### config.mk
export PLATFORM = ihp-sg13g2
export DESIGN_NAME = clk_div_delay_ctrl
export DESIGN_NICKNAME = d
export VERILOG_FILES = /design/src/rtl/clk_div_delay_pkg.sv /design/src/rtl/clk_div_delay_ctrl_dly_tap_chan.sv /design/src/rtl/clk_div_delay_ctrl.sv
export SDC_FILE = /design/constraint.sdc
export NUM_CORES = 1
export LEC_CHECK = 0
export BUFFER_PORTS_ARGS = -buffer_cell sg13g2_buf_2
export CORE_MARGIN = 35
export CORE_UTILIZATION = 41
export CTS_CLUSTER_SIZE = 8
export DETAILED_ROUTE_END_ITERATION = 16
export GPL_ROUTABILITY_DRIVEN = 0
export PLACE_DENSITY_LB_ADDON = 0.3
export SLEW_MARGIN = 20
export SYNTH_ARGS = -nofsm -noshare
export SYNTH_HDL_FRONTEND = slang
export SYNTH_SLANG_ARGS = --single-unit
### constraint.sdc
create_clock -name CLK_IN -period 1.2 [get_ports CLK_IN]
set_input_delay 0.24 -clock CLK_IN [delete_from_list [all_inputs] [get_ports CLK_IN]]
set_output_delay 0.24 -clock CLK_IN [all_outputs]
set_load 0.01 [all_outputs]
### src/rtl/clk_div_delay_pkg.sv
// Shared types and legal parameter ranges for the divided-clock strobe and
// delay-line tap controller.
package clk_div_delay_pkg;

  typedef enum logic {
    ST_IDLE   = 1'b0,
    ST_SETTLE = 1'b1
  } chan_state_e;

  localparam int DIV_MIN      = 2;
  localparam int DIV_MAX      = 8;
  localparam int SETTLE_MIN   = 1;
  localparam int SETTLE_MAX   = 15;
  localparam int PHASE_W      = 3;
  localparam int SETTLE_CNT_W = 4;

endpackage

### src/rtl/clk_div_delay_ctrl_dly_tap_chan.sv
// One delay-line channel: saturating-checked tap counter with a settle window
// after every accepted tap change.
module dly_tap_chan
  import clk_div_delay_pkg::*;
#(
  parameter int TAP_W    = 8,
  parameter int TAP_INIT = 0,
  parameter int SETTLE   = 4
) (
  input  logic             clk_i,
  input  logic             rst_i,
  input  logic             load_i,
  input  logic             move_i,
  input  logic             dir_i,
  output logic [TAP_W-1:0] tap_o,
  output logic             busy_o,
  output logic             oor_o
);

  localparam logic [TAP_W-1:0]        TAP_RST  = TAP_W'(TAP_INIT);
  localparam logic [TAP_W-1:0]        TAP_ONE  = TAP_W'(1);
  localparam logic [TAP_W-1:0]        TAP_MAX  = {TAP_W{1'b1}};
  localparam logic [SETTLE_CNT_W-1:0] CNT_LOAD = SETTLE_CNT_W'(SETTLE - 1);

  if (SETTLE < SETTLE_MIN || SETTLE > SETTLE_MAX) begin : g_bad_settle
    $error("dly_tap_chan: SETTLE out of legal range");
  end

  chan_state_e             state_q;
  logic [TAP_W-1:0]        tap_q;
  logic [SETTLE_CNT_W-1:0] cnt_q;
  logic                    busy_q;
  logic                    oor_q;
  logic                    at_limit_s;

  // A move that would wrap is refused rather than applied.
  assign at_limit_s = dir_i ? (tap_q == TAP_MAX) : (tap_q == '0);

  always_ff @(posedge clk_i) begin
    if (rst_i) begin
      state_q <= ST_IDLE;
      tap_q   <= TAP_RST;
      cnt_q   <= '0;
      busy_q  <= 1'b0;
      oor_q   <= 1'b0;
    end else begin
      case (state_q)
        ST_IDLE: begin
          if (load_i) begin
            tap_q   <= TAP_RST;
            oor_q   <= 1'b0;
            cnt_q   <= CNT_LOAD;
            busy_q  <= 1'b1;
            state_q <= ST_SETTLE;
          end else if (move_i) begin
            if (at_limit_s) begin
              oor_q <= 1'b1;
            end else begin
              tap_q   <= dir_i ? (tap_q + TAP_ONE) : (tap_q - TAP_ONE);
              cnt_q   <= CNT_LOAD;
              busy_q  <= 1'b1;
              state_q <= ST_SETTLE;
            end
          end
        end
        ST_SETTLE: begin
          // LOAD restarts the window; moves are dropped until it closes.
          if (load_i) begin
            tap_q <= TAP_RST;
            oor_q <= 1'b0;
            cnt_q <= CNT_LOAD;
          end else if (cnt_q == '0) begin
            busy_q  <= 1'b0;
            state_q <= ST_IDLE;
          end else begin
            cnt_q <= cnt_q - SETTLE_CNT_W'(1);
          end
        end
        default: begin
          busy_q  <= 1'b0;
          state_q <= ST_IDLE;
        end
      endcase
    end
  end

  assign tap_o  = tap_q;
  assign busy_o = busy_q;
  assign oor_o  = oor_q;

endmodule

### src/rtl/clk_div_delay_ctrl.sv
// Divided-clock strobe generator with bit-slip, plus NUM_CH independent
// delay-line tap channels.
module clk_div_delay_ctrl
  import clk_div_delay_pkg::*;
#(
  parameter int DIVIDER  = 4,
  parameter int NUM_CH   = 4,
  parameter int TAP_W    = 8,
  parameter int TAP_INIT = 0,
  parameter int SETTLE   = 4
) (
  input  logic                    CLK_IN,
  input  logic                    RST,
  input  logic                    BIT_SLIP,
  output logic                    DIV_EN,
  output logic [2:0]              DIV_PHASE,
  output logic                    SLIP_DONE,
  input  logic [NUM_CH-1:0]       DELAY_LINE_LOAD,
  input  logic [NUM_CH-1:0]       DELAY_LINE_MOVE,
  input  logic [NUM_CH-1:0]       DELAY_LINE_DIR,
  output logic [NUM_CH*TAP_W-1:0] TAP_VAL,
  output logic [NUM_CH-1:0]       BUSY,
  output logic [NUM_CH-1:0]       DELAY_LINE_OUT_OF_RANGE
);

  localparam logic [PHASE_W-1:0] PH_LAST = PHASE_W'(DIVIDER - 1);
  localparam logic [PHASE_W-1:0] PH_PRE  = PHASE_W'(DIVIDER - 2);
  localparam logic [PHASE_W-1:0] PH_ONE  = PHASE_W'(1);

  if (DIVIDER < DIV_MIN || DIVIDER > DIV_MAX) begin : g_bad_divider
    $error("clk_div_delay_ctrl: DIVIDER out of legal range");
  end

  logic [PHASE_W-1:0] phase_q, phase_d;
  logic               hold_q, hold_d;
  logic               pend_q, pend_d;
  logic               div_en_q, div_en_d;
  logic               slip_done_q, slip_done_d;

  // hold_q marks the first of the two last-phase cycles produced by a slip;
  // the decision is taken one cycle early so DIV_EN can stay registered.
  always_comb begin
    phase_d     = phase_q;
    hold_d      = 1'b0;
    div_en_d    = 1'b0;
    slip_done_d = 1'b0;
    pend_d      = pend_q | BIT_SLIP;
    if (hold_q) begin
      div_en_d    = 1'b1;
      slip_done_d = 1'b1;
    end else if (phase_q == PH_LAST) begin
      phase_d = '0;
    end else begin
      phase_d = phase_q + PH_ONE;
      if (phase_q == PH_PRE) begin
        if (pend_q) begin
          hold_d = 1'b1;
          pend_d = 1'b0;
        end else begin
          div_en_d = 1'b1;
        end
      end
    end
  end

  always_ff @(posedge CLK_IN) begin
    if (RST) begin
      phase_q     <= '0;
      hold_q      <= 1'b0;
      pend_q      <= 1'b0;
      div_en_q    <= 1'b0;
      slip_done_q <= 1'b0;
    end else begin
      phase_q     <= phase_d;
      hold_q      <= hold_d;
      pend_q      <= pend_d;
      div_en_q    <= div_en_d;
      slip_done_q <= slip_done_d;
    end
  end

  assign DIV_PHASE = phase_q;
  assign DIV_EN    = div_en_q;
  assign SLIP_DONE = slip_done_q;

  for (genvar i = 0; i < NUM_CH; i++) begin : g_chan
    dly_tap_chan #(
      .TAP_W    (TAP_W),
      .TAP_INIT (TAP_INIT),
      .SETTLE   (SETTLE)
    ) u_chan (
      .clk_i  (CLK_IN),
      .rst_i  (RST),
      .load_i (DELAY_LINE_LOAD[i]),
      .move_i (DELAY_LINE_MOVE[i]),
      .dir_i  (DELAY_LINE_DIR[i]),
      .tap_o  (TAP_VAL[i*TAP_W +: TAP_W]),
      .busy_o (BUSY[i]),
      .oor_o  (DELAY_LINE_OUT_OF_RANGE[i])
    );
  end

endmodule

==> results of run 1 <==
-- worst paths after layout --
kind	end	from
setup / recovery	g_chan[0].u_chan.cnt_q[0]	g_chan[0].u_chan.tap_o[3]
hold / removal	pend_q	BIT_SLIP
setup reg to reg	g_chan[0].u_chan.cnt_q[0]	g_chan[0].u_chan.tap_o[3]
hold reg to reg	g_chan[2].u_chan.busy_o	g_chan[2].u_chan.busy_o
-- cell families (layout without fill, tap and decap cells) --
logic type | count (synthesis) | count (layout) | synth area share
simple gates | 218 | 218 | 0.281
compound gates | 89 | 89 | 0.122
flops | 67 | 67 | 0.452
buf+inv | 60 | 181 | 0.0815
xor+xnor | 20 | 20 | 0.0400
mux | 9 | 9 | 0.0228
other cells | 1 | 67 | 0.00100
-- tightest hold or removal path, delay by kind of cell --
kind	cells	cell delay (ns)
AO/OA/AOI/OAI	1	0.05
AND/OR/NAND/NOR	1	0.03
buffers and inverters	1	0.06
-- cell type report --
class / count / share of cell area
Clock inverter: 13 / 0.00800
Inverter: 22 / 0.0135
Timing Repair Buffer: 129 / 0.122
Clock buffer: 17 / 0.0443
Sequential cell: 67 / 0.372
Tie cell: 67 / 0.0550
Multi-Input combinational cell: 336 / 0.385
-- power breakdown --
group	total [W]	switching, W	internal [W]
clock network	0.00168	0.000648	0.00104
registers	0.00324	0.0000729	0.00316
logic	0.000591	0.000329	0.000262
-- through the flow --
step	power [W]	hold slack [ns]	worst slack (ns)
2_1_floorplan	0.00368	0.259	-0.00238
3_5_place_dp	0.00384	0.277	-0.0786
4_1_cts	0.00555	0.0797	0.00535
5_1_grt	0.00575	0.0611	-0.00951
6_report	0.00551	0.0903	0.0690
3_3_place_gp	0.00382	0.273	-0.0255
-- what timing repair did --
| item | in CTS | in global routing |
|---|---|---|
| resized for setup | 2 | 15 |
| endpoints found under the setup margin | 7 | 41 |
| setup buffers | 2 | 6 |
| pin swaps | 1 | 5 |
-- per-layer routing --
metal | up-vias | share of wire
Metal5 | - | 0
Metal4 | 0 | 0.014
Metal3 | 46 | 0.40
Metal2 | 1530 | 0.58
Metal1 | 1959 | -
-- registers in the layout, summed over array words and instances, names as in the netlist --
| name | cells |
|---|---|
| g_chan.u_chan.tap_o | 32 |
| pend_q | 1 |
| DIV_EN | 1 |
| g_chan.u_chan.cnt_q | 16 |
| hold_q | 1 |
| g_chan.u_chan.state_q | 4 |
| DIV_PHASE | 3 |
| SLIP_DONE | 1 |
| g_chan.u_chan.oor_o | 4 |
| g_chan.u_chan.busy_o | 4 |
-- cell usage in the layout (no fill, tap or decap), types with 25 or more instances in the layout --
cell and count:
nand2_1 25, nor2_1 52, buf_1 59, dfrbpq_1 62, o21ai_1 30, a21oi_1 40, nand3_1 25, buf_2 67
inv_1 35, tiehi 67
-- Yosys cell counts (all sizes together) --
master	n
inv	22
xnor2	10
a221oi	7
and4	12
dfrbpq	67
or4	2
or2	14
and3	2
mux2	9
nor2	53
nor3	15
and2	17
nand3	25
o21ai	30
buf	38
or3	12
nand3b	1
tiehi	1
nand2b	9
nand2	25
a21o	6
a21oi	41
xor2	10
nand4	11
a22oi	5
nor4	10
nor2b	10
==> flow_metrics.tcl, run 1 <==
set metrics [dict create \
    grt_max_degree 17 \
    worst_setup_path_end_kind "flip-flop" \
    slew_violations 0 \
    h-tree-depth 4 \
    powerDensity_nw_per_um2 623 \
    rows 34 \
    required_ns 1.41 \
    insertedDiodeCount 0 \
    ys_ff_latch 67 \
    syn_inst 464 \
    cp.arrival_ns 1.34 \
    slowest_delay_ns 0.21 \
    fmax_mhz 884 \
    grt_first_pass_wirelength_um 22200 \
    port_buffers 59 \
    grt_use_total 0.0457 \
    min_period_over_period 0.943 \
    hold_class "in2reg" \
    p_leak_nw 547 \
    postLayoutCoreUtil 0.518 \
    worstMarginPinSlew_ns 0.212 \
    yosysTopAreaCell "dfrbpq_1" \
    fin_area_um2 8850 \
    ant_nets 0 \
    crit_buf_inv 1 \
    layout.nets 655 \
    period_minus_slack_ns 1.13 \
    wl_metal3_um 5630 \
    dp.cells 613 \
    syn_avg_cell_area_um2 15.6 \
    critical-path-top-delay-family "simple AND/OR/NAND/NOR gates" \
    synth_cell_types 36 \
    route.detailed.drc 0 \
    routed_wl_um 13900 \
    design.die.area_um2 41200 \
    critPathLaunchType "flip-flop" \
    dp_hpwl_um 10900 \
    violations "max-fanout violations" \
    well_tap_count 0 \
    fin_cells 651 \
    drv_fanout 1 \
    overflow 0 \
    antenna_found_initial 0 \
    cp_slowest_cell "dfrbpq_1" \
    yosys_warnings 1 \
    synth_top_area_frac 0.452 \
    initial_core_util 0.425 \
    ys_seq_area_frac 0.452 \
    clk_path_buf_depth 2 \
    fp.coreArea_um2 17100 \
    cp_max_fo 4 \
    use_metal4 0 \
    cts.reportedPaths.clkPinSlew_ns 0.03 \
    peakVddDrop_v 0.0112 \
    boundaryPins 60 \
    cp_cell_sequence "and4_1 > nand4_1 > buf_1 > nand3_1 > a21oi_1 > mux2_1" \
    dieHeight_um 203 \
    vias 3535 \
    worst_clock_skew_ns 0.00502 \
    fillers 1030 \
    place_area_um2 8260 \
    clkSinkCount 67 \
    routed_via_density 5.43 \
    metal3_usage 0.0678 \
    wl_metal4_um 197 \
    max_slew_margin 0.915 \
    die_w_um 203 \
    drv_cap 0 \
    register_area_um2 3290 \
    drive_above_1_share 0.160 \
    postCtsHoldBufs 0 \
    root_buffer "buf_4" \
    hold_depth 3 \
    tns_ns 0 \
    first_pass_iters 4 \
    grt_pass1_vias 3519 \
    grtUsagemetal2 0.120 \
    routedWlPerCell_um 21.4 \
    synth.area.top_cells "dfrbpq_1 (45%), nor2_1 (5.3%), a21oi_1 (5.0%)" \
    reg2regPathDepth 6 \
    synthesis.area_um2 7260 \
    hold_viol 0 \
    clk_latency_ns 0.33 \
    r2r_slack_ns 0.07 \
    crit_type "reg2reg" \
    multi_input_area_um2 3410 \
    area_growth_pct 22.0 \
    cts_tree "done" \
    route.layer.metal2.wl_um 8080 \
    outcome "finished with violations" \
    drt_iter0_markers 166 \
    rsz0062_at_grt "true" \
    busiest_layer "Metal2" \
    cp_num_cells 6 \
    cts_buffers 17 \
    setup_violations 0 \
]
(Power assumes the default switching activity.)
==> run 2: changes to the inputs <==
BUFFER_PORTS_ARGS = -buffer_cell sg13g2_buf_4   (was -buffer_cell sg13g2_buf_2)
SYNTH_HIERARCHICAL = 1   (was default)
==> run 2 against run 1 <==
Effect of this change:
- clock skew fell by 0.00060 ns
- critical path depth unchanged
- highest routed layer is now Metal5
- power is 22% higher
- the run still ends with max-fanout violations unresolved
- largest cell class unchanged
- wire length increased by 8.9%
- worst setup slack better by 0.020 ns
==> flow_metrics.tcl, run 2 <==
set metrics [dict create \
    syn_avg_cell_area_um2 16.2 \
    clk_latency_ns 0.29 \
    cts_tree "done" \
    slew_violations 0 \
    most-common-layout-cells "tiehi (67), dfrbpq_1 (65), nor2_1 (60)" \
    die_w_um 209 \
    postLayoutCoreUtil 0.538 \
    yosysMostFrequentCell "dfrbpq_1" \
    register_area_um2 3290 \
    first_pass_iters 4 \
    drv_cap 0 \
    cp_max_fo 6 \
    rows 36 \
    design.die.area_um2 43700 \
    seq_power_share 0.481 \
    drv_fanout 1 \
    worst_clock_skew_ns 0.00442 \
    initial_core_util 0.419 \
    grt_pass1_vias 3878 \
    vias 3934 \
    required_ns 1.37 \
    power_frac_comb 0.093 \
    fillers 1055 \
    worst_setup_path_end_kind "flip-flop" \
    cp_cell_sequence "buf_2 > and4_1 > buf_2 > mux2_1 > and4_1 > mux2_1" \
    routed_via_density 5.88 \
    syn_inst 490 \
    postCtsHoldBufs 0 \
    largest_register_ff_count 32 \
    drive_above_1_share 0.187 \
    well_tap_count 0 \
    port_buffers 59 \
    period_minus_slack_ns 1.11 \
    antenna_found_initial 0 \
    synth.area.top_cells "dfrbpq_1 (41%), mux2_1 (7.1%), nor2_1 (5.5%)" \
    postCtsSetupBuffers 0 \
    grt_first_pass_wirelength_um 24300 \
    cts_buffers 17 \
    fmax_mhz 900 \
    routedWlPerCell_um 22.6 \
    layout.nets 673 \
    worstMarginPinSlew_ns 0.268 \
    ant_nets 0 \
    dieHeight_um 209 \
    grt_max_degree 17 \
    boundaryPins 60 \
    yosysTopAreaCell "dfrbpq_1" \
    critical-path-top-delay-family "simple AND/OR/NAND/NOR gates" \
    route.detailed.drc 0 \
    synth_top_area_frac 0.415 \
    clk_path_buf_depth 2 \
    crit_type "reg2reg" \
    grt_use_total 0.0466 \
    fp.coreArea_um2 18900 \
    critPathLaunchType "flip-flop" \
    ys_seq_area_frac 0.415 \
    ys.flop_type "dfrbpq_1" \
    yosys_warnings 7 \
    peakVddDrop_v 0.00773 \
    min_period_over_period 0.926 \
    synth_cell_types 40 \
    ys_ff_latch 67 \
    root_buffer "buf_8" \
    final_common_cell "tiehi" \
    overflow 0 \
    violations "max-fanout violations" \
    drt_iter0_markers 265 \
    fin_area_um2 10100 \
    dp.cells 639 \
    cts.reportedPaths.clkPinSlew_ns 0.03 \
    rsz0062_at_grt "false" \
    setup_violations 0 \
    dp_hpwl_um 11700 \
    p_sw_frac 0.185 \
    outcome "finished with violations" \
    cp_slowest_cell "dfrbpq_1" \
    synth_common_cells "dfrbpq_1 (67), nor2_1 (60), and2_1 (34), mux2_1 (31), nor3_1 (30)" \
    tns_ns 0 \
    synthesis.area_um2 7920 \
    p_sw_w 0.00124 \
    area_growth_pct 28.2 \
    whs_ns 0.147 \
    fin_cells 669 \
    place_area_um2 9320 \
    max_slew_margin 0.893 \
    p_clk_frac 0.426 \
    p_leak_nw 612 \
    hold_viol 0 \
    post_cts_resized 0 \
    powerDensity_nw_per_um2 660 \
    routed_wl_um 15100 \
    cp.arrival_ns 1.28 \
    crit_buf_inv 2 \
    h-tree-depth 4 \
    multi_input_area_um2 4140 \
    slowest_delay_ns 0.21 \
    insertedDiodeCount 0 \
    clkSinkCount 67 \
    intPower_w 0.00546 \
    hold_class "in2reg" \
]
[run 2: worst min-delay path, cell delays in order]
cell and delay (ns):
buf_4 0.06, o21ai_1 0.08, nor2b_1 0.03
[run 2: through the flow]
step	power, W	setup slack, ns
detailed placement	0.00387	0.0242
finish	0.00670	0.0893
CTS	0.00677	0.0235
global route	0.00696	0.00686
global placement	0.00385	0.0404
floorplan	0.00367	0.106
[run 2: worst paths after layout]
kind                                                 from                        end  slack (ns)  cells after the start
worst max register to register  g_chan[1].u_chan/tap_o[0]  g_chan[1].u_chan/tap_o[4]        0.09                      6
worst min register to register     g_chan[3].u_chan/oor_o     g_chan[3].u_chan/oor_o        0.29                      2
worst max-delay path            g_chan[1].u_chan/tap_o[0]  g_chan[1].u_chan/tap_o[4]        0.09                      6
worst min-delay path                             BIT_SLIP                     pend_q        0.15                      3
[run 2: layout make-up]
cell class              count  share of cell area
multi-input cells         369               0.408
flip-flops and latches     67               0.324
repair buffers            107               0.124
clock buffers              17              0.0738
tie cells                  67              0.0479
inverters                  29              0.0156
clock inverters            13             0.00697
[run 2: per-layer routing]
layer / GRT usage / routed length (um)
Metal4: 0 / 264
Metal5: 0 / 10
Metal3: 0.0737 / 6510
Metal2: 0.117 / 8370
[run 2: cell families after synthesis]
logic type / share of synthesized area
flops: 0.415
buf+inv: 0.0582
other cells: 0.00458
mux: 0.0736
compound gates: 0.0921
simple gates: 0.348
xor+xnor: 0.00917
[run 2: power by group through the flow]
stage	Sequential, W	Clock (W)	Combinational [W]
2_1_floorplan	0.00324	0	0.000426
3_3_place_gp	0.00325	0	0.000608
3_5_place_dp	0.00325	0	0.000618
4_1_cts	0.00322	0.00293	0.000622
5_1_grt	0.00324	0.00303	0.000687
6_report	0.00323	0.00286	0.000620
==> run 3: changes to the inputs <==
clock period = 1.06 ns   (was 1.2 ns; I/O delays follow)
==> run 3 against run 2 <==
Effect of this change:
- the run ends with max-fanout violations, negative setup slack unresolved
- clock skew is 0.0022 ns lower
- via count rose by 6.6%
- design area rose by 5.9%
- non-clock buffer count up 58
- cell count increased by 8.7%
- power up 15%
- sequential cell count unchanged
- clock-buffer cell count unchanged
- highest routed layer is now Metal4
- wire length increased by 8.5%
==> flow_metrics.tcl, run 3 (same netlist as run 2, synthesis figures left out) <==
set metrics [dict create \
    well_tap_count 0 \
    rows 36 \
    max_slew_margin 0.898 \
    overflow 0 \
    cts_tree "done" \
    routedWlPerCell_um 22.6 \
    cp_cell_sequence "nor4_2 > buf_1 > and3_1 > buf_8 > or3_2 > a21o_1" \
    port_buffers 59 \
    design.die.area_um2 43700 \
    dp_hpwl_um 12500 \
    power_frac_comb 0.101 \
    setup_violations 15 \
    outcome "finished with violations" \
    rsz0062_at_grt "true" \
    boundaryPins 60 \
    min_from "BIT_SLIP" \
    p_leak_nw 584 \
    cp.arrival_ns 1.28 \
    grt_use_total 0.0493 \
    slew_violations 0 \
    dieHeight_um 209 \
    grt_first_pass_wirelength_um 25900 \
    layout.nets 731 \
    vias 4195 \
    route.detailed.drc 0 \
    ant_nets 0 \
    grt_pass1_vias 4069 \
    reg2regPathDepth 6 \
    h-tree-depth 4 \
    min_period_over_period 1.04 \
    final_common_cell "buf_1" \
    setup_ws_ns -0.0383 \
    most-common-layout-cells "buf_1 (79), tiehi (67), buf_4 (62)" \
    root_buffer "buf_8" \
    peakVddDrop_v 0.00719 \
    period_minus_slack_ns 1.10 \
    whs_ns 0.117 \
    seq_power_share 0.475 \
    drv_cap 0 \
    cp_slowest_cell "dfrbpq_2" \
    fillers 1024 \
    p_sw_frac 0.189 \
    crit_type "reg2reg" \
    p_clk_frac 0.424 \
    clkSinkCount 67 \
    largest_register_ff_count 32 \
    powerDensity_nw_per_um2 715 \
    p_sw_w 0.00145 \
    fmax_mhz 910 \
    routed_via_density 5.77 \
    clk_latency_ns 0.29 \
    routed_wl_um 16400 \
    fp.coreArea_um2 18900 \
    cts_buffers 17 \
    cts.reportedPaths.clkPinSlew_ns 0.03 \
    drv_fanout 1 \
    hold_depth 3 \
    critPathLaunchType "flip-flop" \
    postCtsHoldBufs 0 \
    slowest_delay_ns 0.19 \
    place_ws_ns -0.120 \
    required_ns 1.24 \
    insertedDiodeCount 0 \
    grt_max_degree 17 \
    r2r_slack_ns -0.04 \
    worstMarginPinSlew_ns 0.256 \
    worstHoldEndpoint "pend_q" \
    rr_startpoint "g_chan[1].u_chan/tap_o[1]" \
    drive_above_1_share 0.224 \
    hold_class "in2reg" \
    clk_path_buf_depth 2 \
    cp_max_fo 7 \
    initial_core_util 0.419 \
    area_growth_pct 35.8 \
    intPower_w 0.00624 \
    worst_clock_skew_ns 0.00224 \
    worst_setup_path_end_kind "flip-flop" \
    die_w_um 209 \
    hold_viol 0 \
    first_pass_iters 4 \
    postLayoutCoreUtil 0.570 \
    rr_endpoint "g_chan[1].u_chan/cnt_q[2]" \
    drt_iter0_markers 235 \
    tns_ns -0.156 \
    antenna_found_initial 0 \
    violations "max-fanout violations, negative setup slack" \
]
-- run 3: cell types whose count changed in the layout (fill, tap and decap cells not counted), sizes merged --
| cell | previous run | this run |
|---|---|---|
| buf | 124 | 182 |
-- run 3: layout make-up --
class	instances	area (um2)	area share
clock buffers	17	749	0.0697
clock inverters	13	70.8	0.00658
inverters	29	158	0.0147
multi-input cells	369	4170	0.388
flip-flops and latches	67	3310	0.307
tie cells	67	486	0.0452
repair buffers	165	1810	0.168
-- run 3: worst max-delay path by stage --
stage / end / slack, ns / start
global route: g_chan[1].u_chan/cnt_q[2] / -0.08 / g_chan[1].u_chan/tap_o[1]
detailed placement: g_chan[3].u_chan/tap_o[1] / -0.12 / DELAY_LINE_DIR[3]
floorplan: g_chan[3].u_chan/cnt_q[1] / 0.00006 / g_chan[3].u_chan/tap_o[1]
global placement: g_chan[3].u_chan/tap_o[1] / -0.07 / DELAY_LINE_DIR[3]
CTS: g_chan[2].u_chan/cnt_q[2] / 0.001 / g_chan[2].u_chan/tap_o[0]
finish: g_chan[1].u_chan/cnt_q[2] / -0.04 / g_chan[1].u_chan/tap_o[1]
-- run 3: per-stage QoR --
stage                     total power [W]  cell area, um2  std cells
after floorplan                   0.00416            8370        552
after global placement            0.00439            9670        679
after detailed placement          0.00441            9670        679
after CTS                         0.00772           10600        715
after global routing              0.00797           10800        727
final                             0.00769           10800        727
-- run 3: critical path, delay by kind of cell, from the launching register on --
kind                   cells  cell delay [ns]
AND/OR/NAND/NOR            3             0.44
buffers and inverters      2             0.24
flip-flops                 1             0.19
AO/OA/AOI/OAI              1             0.10
-- run 3: timing repair --
| item | 4_1_cts | 5_1_grt |
|---|---|---|
| setup endpoints to repair | 21 | 45 |
| resized for setup | 7 | 27 |
| endpoints found under the hold margin | 0 | 0 |
| pin swaps | 7 | 26 |
| setup buffers | 6 | 12 |
-- run 3: power groups by stage --
stage / combinational, W / sequential [W] / clock (W)
floorplan: 0.000483 / 0.00367 / 0
global placement: 0.000722 / 0.00367 / 0
detailed placement: 0.000737 / 0.00368 / 0
CTS: 0.000752 / 0.00365 / 0.00332
global route: 0.000858 / 0.00366 / 0.00345
finish: 0.000778 / 0.00365 / 0.00326
-- run 3: metal layers --
| metal | vias up | track usage | wire (um) |
|---|---|---|---|
| Metal1 | 2204 | - | - |
| Metal2 | 1857 | 0.126 | 8910 |
| Metal3 | 134 | 0.0761 | 6920 |
| Metal4 | 0 | 0.000195 | 601 |
| Metal5 | - | 0 | 0 |
